--- src/rtl/debounce_pkg.sv ---
// Shared types for the debounce_edge conditioning stage.
// Optional event counter in debounce_edge is enabled by DEBOUNCE_EDGE_COUNT_EN.
`timescale 1ns/100ps

package debounce_pkg;

    typedef enum logic {
        ST_STABLE = 1'b0,
        ST_COUNT  = 1'b1
    } state_e;

    localparam int EVT_CNT_W = 8;

endpackage

--- src/rtl/sync_2ff.sv ---
// Two-flop synchronizer bringing an asynchronous level into the clk domain.
`timescale 1ns/100ps

module sync_2ff (
    input  logic clk,
    input  logic rst_n,
    input  logic d,
    output logic q
);

    logic sync1_q;
    logic s_q;

    // NOTE: state updates use non-blocking assignments so both flops sample
    // pre-edge values and form a true two-stage pipeline.
    always_ff @(posedge clk or negedge rst_n) begin
        if (!rst_n) begin
            sync1_q <= 1'b0;
            s_q     <= 1'b0;
        end else begin
            sync1_q <= d;
            s_q     <= sync1_q;
        end
    end

    assign q = s_q;

endmodule

--- src/rtl/debounce_edge.sv ---
// Debouncer: synchronizes d_in, accepts a new level after STABLE_CYCLES steady
// clocks, and emits one-cycle rise/fall pulses. Macro DEBOUNCE_EDGE_COUNT_EN adds evt_cnt.
`timescale 1ns/100ps

module debounce_edge
    import debounce_pkg::*;
#(
    parameter int STABLE_CYCLES = 8,
    parameter int CNT_W         = $clog2(STABLE_CYCLES + 1)
) (
    input  logic                 clk,
    input  logic                 rst_n,
    input  logic                 d_in,
    output logic                 q,
    output logic                 rise,
    output logic                 fall,
    output logic                 busy
`ifdef DEBOUNCE_EDGE_COUNT_EN
    ,
    output logic [EVT_CNT_W-1:0] evt_cnt
`endif
);

    localparam logic [CNT_W-1:0] CNT_LAST = CNT_W'(STABLE_CYCLES - 1);

    logic             s;
    state_e           state_q, state_d;
    logic [CNT_W-1:0] cnt_q, cnt_d;
    logic             q_q, q_d;
    logic             rise_q, rise_d;
    logic             fall_q, fall_d;
    logic             take;

    sync_2ff u_sync (
        .clk   (clk),
        .rst_n (rst_n),
        .d     (d_in),
        .q     (s)
    );

    always_ff @(posedge clk or negedge rst_n) begin
        if (!rst_n) begin
            state_q <= ST_STABLE;
            cnt_q   <= '0;
            q_q     <= 1'b0;
            rise_q  <= 1'b0;
            fall_q  <= 1'b0;
        end else begin
            state_q <= state_d;
            cnt_q   <= cnt_d;
            q_q     <= q_d;
            rise_q  <= rise_d;
            fall_q  <= fall_d;
        end
    end

    // With a one-cycle window the first differing sample qualifies at once.
    always_comb begin
        take = (s != q_q) &&
               (((state_q == ST_STABLE) && (STABLE_CYCLES == 1)) ||
                ((state_q == ST_COUNT)  && (cnt_q == CNT_LAST)));
    end

    always_comb begin
        state_d = state_q;
        case (state_q)
            ST_STABLE: if ((s != q_q) && (STABLE_CYCLES > 1)) state_d = ST_COUNT;
            ST_COUNT:  if ((s == q_q) || take)                 state_d = ST_STABLE;
            default:   state_d = ST_STABLE;
        endcase
    end

    // NOTE: every signal gets a default before the conditionals, so no path
    // leaves one unassigned and no latch is inferred.
    always_comb begin
        cnt_d  = '0;
        q_d    = q_q;
        rise_d = 1'b0;
        fall_d = 1'b0;
        if (take) begin
            q_d    = s;
            rise_d = s;
            fall_d = ~s;
        end else if (s != q_q) begin
            cnt_d = cnt_q + CNT_W'(1);
        end
    end

    assign q    = q_q;
    assign rise = rise_q;
    assign fall = fall_q;
    assign busy = (cnt_q != '0);

`ifdef DEBOUNCE_EDGE_COUNT_EN
    logic [EVT_CNT_W-1:0] evt_cnt_q, evt_cnt_d;

    always_comb begin
        evt_cnt_d = evt_cnt_q + EVT_CNT_W'(rise_d);
    end

    always_ff @(posedge clk or negedge rst_n) begin
        if (!rst_n) begin
            evt_cnt_q <= '0;
        end else begin
            evt_cnt_q <= evt_cnt_d;
        end
    end

    assign evt_cnt = evt_cnt_q;
`endif

endmodule

--- config.mk ---
export PLATFORM = asap7
export DESIGN_NAME = debounce_edge
export DESIGN_NICKNAME = d
export VERILOG_FILES = /design/src/rtl/debounce_pkg.sv /design/src/rtl/sync_2ff.sv /design/src/rtl/debounce_edge.sv
export SDC_FILE = /design/constraint.sdc
export NUM_CORES = 1
export LEC_CHECK = 0
export BUFFER_PORTS_ARGS = -buffer_cell BUFx2_ASAP7_75t_R
export CORE_MARGIN = 2.5
export CORE_UTILIZATION = 31
export CORNER = WC
export CTS_BUF_LIST = BUFx4_ASAP7_75t_R BUFx8_ASAP7_75t_R BUFx16f_ASAP7_75t_R
export DETAILED_ROUTE_END_ITERATION = 10
export PLACE_DENSITY_LB_ADDON = 0.3
export SYNTH_ARGS = -nofsm -noshare
export SYNTH_HDL_FRONTEND = slang
export SYNTH_HIERARCHICAL = 1
export SYNTH_MINIMUM_KEEP_SIZE = 0
export SYNTH_SLANG_ARGS = --single-unit
--- constraint.sdc ---
# times in ps, capacitances in fF
create_clock -name clk -period 260 [get_ports clk]
set_input_delay 26 -clock clk [delete_from_list [all_inputs] [get_ports clk]]
set_output_delay 26 -clock clk [all_outputs]
set_load 5 [all_outputs]
==> reports/qor.csv, run 1 <==
metric,value,unit
status,"finished, violations left",
violations,negative setup slack,
via_count,387,
max-clock-path-buffers,2,
yosysTopAreaCell,DFFASRHQNx1,
drc,0,
relSlewSlack,0.786,
clk_latency,67,ps
synth_seq_cells,10,
nNetsFinal,72,
grt_use_m3,0.0300,
drt_wl_total,104,um
start_util,0.346,
switching_share,0.303,
vias_per_cell,3.95,
clkSinkCount,10,
powerDensity,16000,nW/um^2
max-cap-violations,0,
p_comb_frac,0.466,
cpMaxStageDelayCell,DFFASRHQNx1,
final_core_util,0.537,
diodes,0,
pwr-share-seq,0.290,
finalHoldViolations,0,
gr-usage-m4,0.0169,
initialDrtViolationCount,16,
setup.worst_path.class,reg -> reg,
yosysSeqAreaShare,0.610,
routabilityCongestion,0.447,
ios,7,
synth_cell_type_count,14,
grt_pass1_vias,358,
synth_flop_cell,DFFASRHQNx1,
grt_overflow,0,
cp.required,298,ps
peakVddDrop,5430,uV
total_power,154,uW
ys_async_sr_fraction,1.00,
holdWs,4.69,ps
io_buffers,6,
synth.most_common_cell,DFFASRHQNx1,
fin_worst_skew,2.30,ps
synthTopCellsByArea,"DFFASRHQNx1 61%, AND3x2 6.6%, XNOR2x2 5.2%, AND2x2 4.2%, INVx1 4.2%",
grtUsagem2,0.0260,
cts_tree,done,
grt.total_usage,0.0166,
syn_area,6.21,sq um
layout-drive-gt1-share,0.574,
min_path_type,in -> async,
worstPathCellList,BUFx3 -> OR3x1 -> XNOR2x2 -> AND3x2,
cts_buffers,3,
num-fill-cells,96,
detail_route.first_pass.iterations,2,
tightest_slew,68.5,ps
yosysTopAreaCellShare,0.610,
yosysWarnings,33,
slowest_delay,97,ps
dpl.hpwl,76.5,um
r2r_cells,4,
worstPathMaxFanout,5,
setup_viol,8,
die-area,89.8,sq um
rows,15,
grt_pass1_wl,167,um
start_kind,register,
root_buffer,BUFx4,
rsz0062_at_grt,true,
synth_cells,37,
wl_per_cell,1.06,um
coreArea,17.9,sq um
ant_nets,0,
grt_max_degree,11,
power.share.clock,0.244,
area_delta_synth_final,55.2,%
endpoint_kind,register,
fin_crit_sh,1.22,
switching_power,46.8,uW
period_minus_slack,317,ps
htree_num_levels,1,
fmax,3.15,GHz
fin_ws,-57.2,ps
intPower,108,uW
avgSynthCellArea,0.168,sq um
p_leak,0.103,uW
clkSlewWorstSetupHoldPaths,22,ps
busiest_layer,M3,
drv_slew,0,
synth_common_cells,"10 x DFFASRHQNx1, 6 x INVx1, 4 x AND3x2, 3 x AND2x2",
die_w,9.48,um
die_h,9.48,um
cp.arrival,356,ps
-- cell families (layout without fill, tap and decap cells) --
logic type      after synthesis  after routing  share of synthesized area
other cells                   2             10                     0.0141
compound gates                2              2                     0.0352
flops                        10             10                      0.610
xor+xnor                      3              3                     0.0775
simple gates                 12             12                      0.197
buf+inv                       8             31                     0.0657
-- state kept, by name, indices dropped and copies added (netlist names) --
register and count:
fall 1, u_sync/q 1, q 1, cnt_q 4
u_sync/sync1_q 1, state_q 1, rise 1
-- per-layer routing --
layer  wire length, um  part of all wire  vias to the layer above
M1                   -                 -                      165
M2                  37              0.36                      204
M3                  51              0.49                       11
M6                   0                 0                        0
M5                   6             0.058                        0
M7                   0                 0                        -
M4                  10             0.096                        7
-- timing repair --
action                                  in CTS  in global routing
cloned                                       0                  0
gates resized for setup                     12                  6
endpoints found under the setup margin       6                  9
setup buffers                                4                  3
hold buffers                                 4                  0
pin swaps                                    1                  2
hold endpoints to repair                    11                  0
-- final cells by class --
type,instances,area (sq um),area share
Tie cell,10,0.437,0.0454
Tap cell,30,0.875,0.0908
Inverter,8,0.437,0.0454
Clock buffer,4,0.481,0.0499
Sequential cell,10,3.79,0.393
Multi-Input combinational cell,17,1.92,0.200
Timing Repair Buffer,19,1.69,0.175
-- through the flow --
step | instances | area, sq um | TNS, ps | setup slack (ps)
floorplan | 45 | 6.56 | -131 | -40.5
global placement | 84 | 8.09 | -45.8 | -20.0
detailed placement | 84 | 8.09 | -51.1 | -20.5
CTS | 96 | 9.36 | -272 | -53.4
global route | 98 | 9.64 | -354 | -64.9
finish | 98 | 9.64 | -286 | -57.2
-- final timing paths --
kind,start,to,slack [ps]
worst max-delay path,cnt_q[0],cnt_q[3],-57
worst min-delay path,rst_n,cnt_q[1],5
worst max register to register,cnt_q[0],cnt_q[3],-57
worst min register to register,u_sync/sync1_q,u_sync/q,76
max in group asynchronous,rst_n,q,235
min in group clk,d_in,u_sync/sync1_q,11
-- cells in the final DEF, fill, tap and decap left out, drive strengths merged --
cell / count
OA21: 1
OAI21: 1
TIEHI: 10
XNOR2: 2
BUF: 23
DFFASRHQN: 10
OR4: 1
AND3: 4
AND2: 3
NOR3: 1
INV: 8
OR3: 2
AND4: 1
XOR2: 1
-- worst max-delay path, delay by kind of cell, from the launching register on --
family / cells / cell delay, ps
flip-flops: 1 / 97
XOR/XNOR: 1 / 51
buffers and inverters: 1 / 37
AND/OR/NAND/NOR: 2 / 103
-- power groups by stage --
| stage | clock network [uW] | logic (uW) | registers (uW) |
|---|---|---|---|
| finish | 37.7 | 72.0 | 44.7 |
| global route | 39.7 | 74.7 | 45.2 |
| global placement | 0 | 48.8 | 44.6 |
| floorplan | 0 | 33.5 | 47.0 |
| detailed placement | 0 | 49.1 | 44.7 |
| CTS | 38.6 | 63.3 | 44.5 |
(Power assumes the default switching activity.)
==> inputs of run 2 (changes only) <==
PLACE_DENSITY = 0.49   (was not set)
PLACE_DENSITY_LB_ADDON = not set   (was 0.3)
==> run 2 against run 1 <==
The run still ends with negative setup slack unresolved. Sequential share of layout area up 0.42 points. Power fell by 3.4%. Clock power about the same. Worst hold slack got worse by 1.1 ps. Cell count is the same. Non-clock buffer count stayed put. Global-route usage barely moved. Fmax up 0.86%. Count of clock-buffer cells in the layout unchanged. Largest cell class unchanged. Via count is 13% higher. First-iteration DRC count decreased by 100%.
==> reports/qor.csv, run 2 (synthesis gave the netlist of run 1 again) <==
metric,value,unit,change
violations,negative setup slack,,unchanged
cp.required,298,ps,about the same
area_delta_synth_final,53.5,%,was 55.2%
coreArea,17.9,sq um,unchanged
nNetsFinal,72,,unchanged
finalHoldViolations,0,,unchanged
ant_nets,0,,unchanged
fmax,3.18,GHz,was 3.15 GHz
r2r_cells,4,,unchanged
cts_tree,done,,unchanged
wl_per_cell,1.09,um,was 1.06 um
relSlewSlack,0.790,,was 0.786
min_path_type,in -> async,,unchanged
fin_crit_sh,1.21,,was 1.22
root_buffer,BUFx4,,unchanged
max-cap-violations,0,,unchanged
regMostFlops,cnt_q,,unchanged
htree_num_levels,1,,unchanged
cts_buffers,3,,unchanged
layout-drive-gt1-share,0.559,,was 0.574
grt.total_usage,0.0162,,was 0.0166
routabilityCongestion,0.458,,was 0.447
clk_latency,67,ps,about the same
diodes,0,,unchanged
max-clock-path-buffers,2,,unchanged
rrSetupSlack,-55,ps,was -57 ps
setup_viol,8,,unchanged
largest_reg_flops,4,,unchanged
endpoint_kind,register,,unchanged
ios,7,,unchanged
p_leak,0.100,uW,was 0.103 uW
period_minus_slack,315,ps,was 317 ps
drv_slew,0,,unchanged
die_h,9.48,um,unchanged
tightest_slew,67.3,ps,was 68.5 ps
worstReg2RegStart,cnt_q[0],,unchanged
rows,15,,unchanged
startpoint,cnt_q[0],,unchanged
grt_pass1_vias,428,,was 358
powerDensity,15600,nW/um^2,"was 16,000 nW/um^2"
worstPathMaxFanout,5,,unchanged
grt_pass1_wl,174,um,was 167 um
start_util,0.346,,unchanged
peakVddDrop,4980,uV,was 5430 uV
detail_route.first_pass.iterations,1,,was 2
die-area,89.8,sq um,unchanged
die_w,9.48,um,unchanged
io_buffers,6,,unchanged
pre_cts_ws,-20.8,ps,was -20.5 ps
clkSlewWorstSetupHoldPaths,22,ps,about the same
via_count,438,,was 387
grt_overflow,0,,unchanged
fin_ws,-54.5,ps,was -57.2 ps
drt_wl_total,107,um,was 104 um
final_cell_mix,"10 x DFFASRHQNx1, 10 x TIEHIx1, 10 x BUFx2",,unchanged
start_kind,register,,unchanged
initialDrtViolationCount,0,,was 16
worstReg2RegEnd,cnt_q[3],,unchanged
fin_worst_skew,2.40,ps,was 2.30 ps
worstSetupEndpoint,cnt_q[3],,unchanged
dpl.hpwl,76,um,was 76.5 um
total_power,149,uW,was 154 uW
setup.worst_path.class,reg -> reg,,unchanged
grt_max_degree,11,,unchanged
clkSinkCount,10,,unchanged
vias_per_cell,4.47,,was 3.95
rsz0062_at_grt,true,,unchanged
drc,0,,unchanged
status,"finished, violations left",,unchanged
cp.arrival,352,ps,was 356 ps
[run 2: cell count changes in the layout (fill, tap and decap cells not counted)]
cell / before / now
BUFx3: 6 / 7
INVx1: 4 / 5
INVx2: 2 / 1
BUFx6f: 3 / 1
BUFx4f: 0 / 1
[run 2: how the worst min path moves through the flow]
stage / cells past startpoint / end / slack (ps)
finish: 3 / u_sync/sync1_q / 4
CTS: 3 / u_sync/sync1_q / 4
floorplan: 0 / cnt_q[0] / -2
global placement: 1 / u_sync/sync1_q / 33
global route: 3 / u_sync/q / 5
detailed placement: 1 / u_sync/sync1_q / 33
[run 2: report_power, final]
part	internal [uW]	total [uW]	leakage, uW	switching, uW
registers	38.5	44.2	0.0210	5.63
logic	39.2	67.6	0.0707	28.3
clock network	26.2	37.4	0.00825	11.2
total	104	149	0.100	45.2
[run 2: routing by layer]
layer | routed length, um | GRT usage | vias to the layer above
M7 | 0 | 0 | -
M6 | 0 | 0 | 0
M5 | 0 | 0.00138 | 0
M4 | 14 | 0.0187 | 4
M3 | 59 | 0.0351 | 24
M2 | 33 | 0.0240 | 245
M1 | - | - | 165
[run 2: through the flow]
| step | area, sq um | TNS [ps] | util | hold slack [ps] | std cells |
|---|---|---|---|---|---|
| CTS | 9.23 | -265 | 0.515 | 3.65 | 96 |
| finish | 9.54 | -273 | 0.532 | 3.56 | 98 |
| floorplan | 6.56 | -131 | - | -2.25 | 45 |
| global route | 9.54 | -311 | 0.532 | 5.26 | 98 |
| global placement | 8.09 | -36.8 | 0.451 | 32.8 | 84 |
| detailed placement | 8.09 | -47.7 | 0.451 | 33.1 | 84 |
[run 2: timing repair]
action,CTS,global route
setup buffers,4,2
setup endpoints to repair,6,8
endpoints found under the hold margin,11,0
gates resized for setup,5,8
pin swaps,1,2
hold buffers,4,0
[run 2: layout make-up]
| cell class | instances | area, sq um |
|---|---|---|
| flip-flops and latches | 10 | 3.79 |
| inverters | 8 | 0.423 |
| tie cells | 10 | 0.437 |
| repair buffers | 19 | 1.60 |
| well taps | 30 | 0.875 |
| multi-input cells | 17 | 1.92 |
| fillers | 104 | 8.40 |
| clock buffers | 4 | 0.481 |
[run 2: critical path, stage by stage, from the launching register on]
cell	delay, ps
DFFASRHQNx1	94
BUFx3	36
OR3x1	62
XNOR2x2	52
AND3x2	40
==> inputs of run 3 (changes only) <==
CORE_AREA = 2.5 2.5 6.6 6.8   (was not set)
CORE_MARGIN = not set   (was 2.5)
CORE_UTILIZATION = not set   (was 31)
DIE_AREA = 0 0 9.1 9.3   (was not set)
PLACE_DENSITY = 0.57   (was 0.49)
==> run 3 against run 2 <==
The flow still finishes with violations (negative setup slack). Wire length shrank 1.9%. Setup slack lost 0.28 ps. Clock power grew 3%. Sequential power is essentially flat. Critical path type unchanged. Largest power group unchanged.
==> reports/qor.csv, run 3 (synthesis gave the netlist of run 1 again) <==
metric,value,unit,change
status,"finished, violations left",,unchanged
violations,negative setup slack,,unchanged
start_kind,register,,unchanged
tns,-285,ps,was -273 ps
p_leak,0.0998,uW,was 0.100 uW
largest_reg_flops,4,,unchanged
switching_share,0.307,,was 0.303
nNetsFinal,73,,was 72
routabilityCongestion,0.466,,was 0.458
cpMaxStageDelayCell,DFFASRHQNx1,,unchanged
num-fill-cells,98,,was 104
finalHoldViolations,0,,unchanged
drc,0,,unchanged
diodes,0,,unchanged
setup_viol,8,,unchanged
setup.worst_path.class,reg -> reg,,unchanged
ios,7,,unchanged
fmax,3.18,GHz,about the same
coreArea,16.4,sq um,was 17.9 sq um
die_h,9.30,um,was 9.48 um
layout-drive-gt1-share,0.565,,was 0.559
die-area,84.6,sq um,was 89.8 sq um
final_core_util,0.583,,was 0.532
io_buffers,6,,unchanged
tightest_slew,66.4,ps,was 67.3 ps
period_minus_slack,315,ps,about the same
die_w,9.10,um,was 9.48 um
drt-m2-wl,35,um,was 33 um
ant_nets,0,,unchanged
grt.total_usage,0.0169,,was 0.0162
worstReg2RegEnd,cnt_q[3],,unchanged
detail_route.first_pass.iterations,2,,was 1
final_cell_mix,"12 x BUFx2, 10 x DFFASRHQNx1, 10 x TIEHIx1",,"was 10 x DFFASRHQNx1, 10 x TIEHIx1, 10 x BUFx2"
root_buffer,BUFx4,,unchanged
via_count,405,,was 438
start_util,0.379,,was 0.346
endpoint_kind,register,,unchanged
wl_m3,54,um,was 59 um
intPower,103,uW,was 104 uW
drv_slew,0,,unchanged
final_common_cell,BUFx2,,
grt_overflow,0,,unchanged
relSlewSlack,0.792,,was 0.790
fin_worst_skew,2.12,ps,was 2.40 ps
grt_pass1_wl,176,um,was 174 um
grt_max_degree,11,,unchanged
htree_num_levels,1,,unchanged
initialDrtViolationCount,4,,was 0
switching_power,45.7,uW,was 45.2 uW
cp.arrival,356,ps,was 352 ps
cts_buffers,3,,unchanged
worstReg2RegStart,cnt_q[1],,was cnt_q[0]
pwr-share-seq,0.296,,about the same
vias_per_cell,4.09,,was 4.47
cp.required,301,ps,was 298 ps
grt_pass1_vias,413,,was 428
min_path_type,in -> async,,unchanged
fin_ws,-54.8,ps,was -54.5 ps
powerDensity,15600,nW/um^2,about the same
dpl.hpwl,75.4,um,was 76 um
clk_latency,67,ps,about the same
area_delta_synth_final,54.0,%,was 53.5%
max-cap-violations,0,,unchanged
m4_length,12,um,was 14 um
drt_wl_total,105,um,was 107 um
cts_tree,done,,unchanged
peakVddDrop,3060,uV,was 4980 uV
wl_per_cell,1.06,um,was 1.09 um
worstPathCellList,BUFx3 -> OR3x1 -> XNOR2x2 -> AND3x2,,unchanged
worstPathMaxFanout,5,,unchanged
slowest_delay,95,ps,was 94 ps
p_comb_frac,0.446,,was 0.453
regMostFlops,cnt_q,,unchanged
r2r_cells,4,,unchanged
power.share.clock,0.258,,was 0.251
rsz0062_at_grt,true,,unchanged
clkSlewWorstSetupHoldPaths,23,ps,was 22 ps
highest_layer,M5,,
fin_crit_sh,1.21,,about the same
clkSinkCount,10,,unchanged
rows,15,,unchanged
rrSetupSlack,-55,ps,about the same
max-clock-path-buffers,2,,unchanged
==> run 3: cell types whose count changed in the layout (fill, tap and decap cells not counted) <==
| cell | previous run | this run |
|---|---|---|
| BUFx2 | 10 | 12 |
| BUFx4f | 1 | 0 |
==> run 3: per-stage QoR <==
step	hold slack, ps	worst slack [ps]	instances	power [uW]	area, sq um
floorplan	-2.25	-40.5	45	80.5	6.56
global placement	33.0	-19.5	84	93.3	8.09
detailed placement	33.0	-22.9	84	93.2	8.09
CTS	2.29	-51.1	98	145	9.40
global route	3.26	-60.9	99	154	9.56
finish	2.57	-54.8	99	149	9.56
==> run 3: power groups by stage <==
stage	registers [uW]	clock network, uW	logic (uW)
2_1_floorplan	47.0	0	33.5
3_3_place_gp	44.5	0	48.7
3_5_place_dp	44.6	0	48.6
4_1_cts	43.4	39.0	62.2
5_1_grt	44.3	40.6	69.5
6_report	44.0	38.4	66.4
==> run 3: worst max-delay path: cells and delay by family (launching register included) <==
kind | cells | cell delay (ps)
XOR/XNOR | 1 | 52
buffers and inverters | 1 | 36
flip-flops | 1 | 95
AND/OR/NAND/NOR | 2 | 105
==> run 3: per-layer routing <==
metal  vias to the layer above  global-route usage
M1                         167                   -
M2                         220              0.0326
M3                          13              0.0307
M4                           5              0.0124
M5                           0             0.00765
M6                           0                   0
M7                           -                   0
==> run 3: repair_timing <==
action / CTS / global route
setup endpoints to repair: 7 / 9
endpoints found under the hold margin: 11 / 0
pin swaps: 4 / 3
gates resized for setup: 7 / 4
hold buffers: 4 / 0
setup buffers: 6 / 3
==> run 3: layout make-up <==
cell class / count / area [sq um] / area share
clock buffer: 4 / 0.481 / 0.0503
inverter: 8 / 0.423 / 0.0442
multi-input combinational: 17 / 1.92 / 0.201
sequential: 10 / 3.79 / 0.396
tap: 30 / 0.875 / 0.0915
tie: 10 / 0.437 / 0.0457
timing repair buffer: 20 / 1.63 / 0.171
==> run 3: how the worst max path moves through the flow <==
stage | cells past startpoint | endpoint | slack (ps) | start
after floorplan | 3 | cnt_q[3] | -40 | cnt_q[0]
after global placement | 3 | cnt_q[3] | -19 | cnt_q[1]
after detailed placement | 3 | cnt_q[3] | -23 | cnt_q[1]
after CTS | 4 | busy | -51 | cnt_q[0]
after global routing | 4 | cnt_q[3] | -61 | cnt_q[1]
final | 4 | cnt_q[3] | -55 | cnt_q[1]
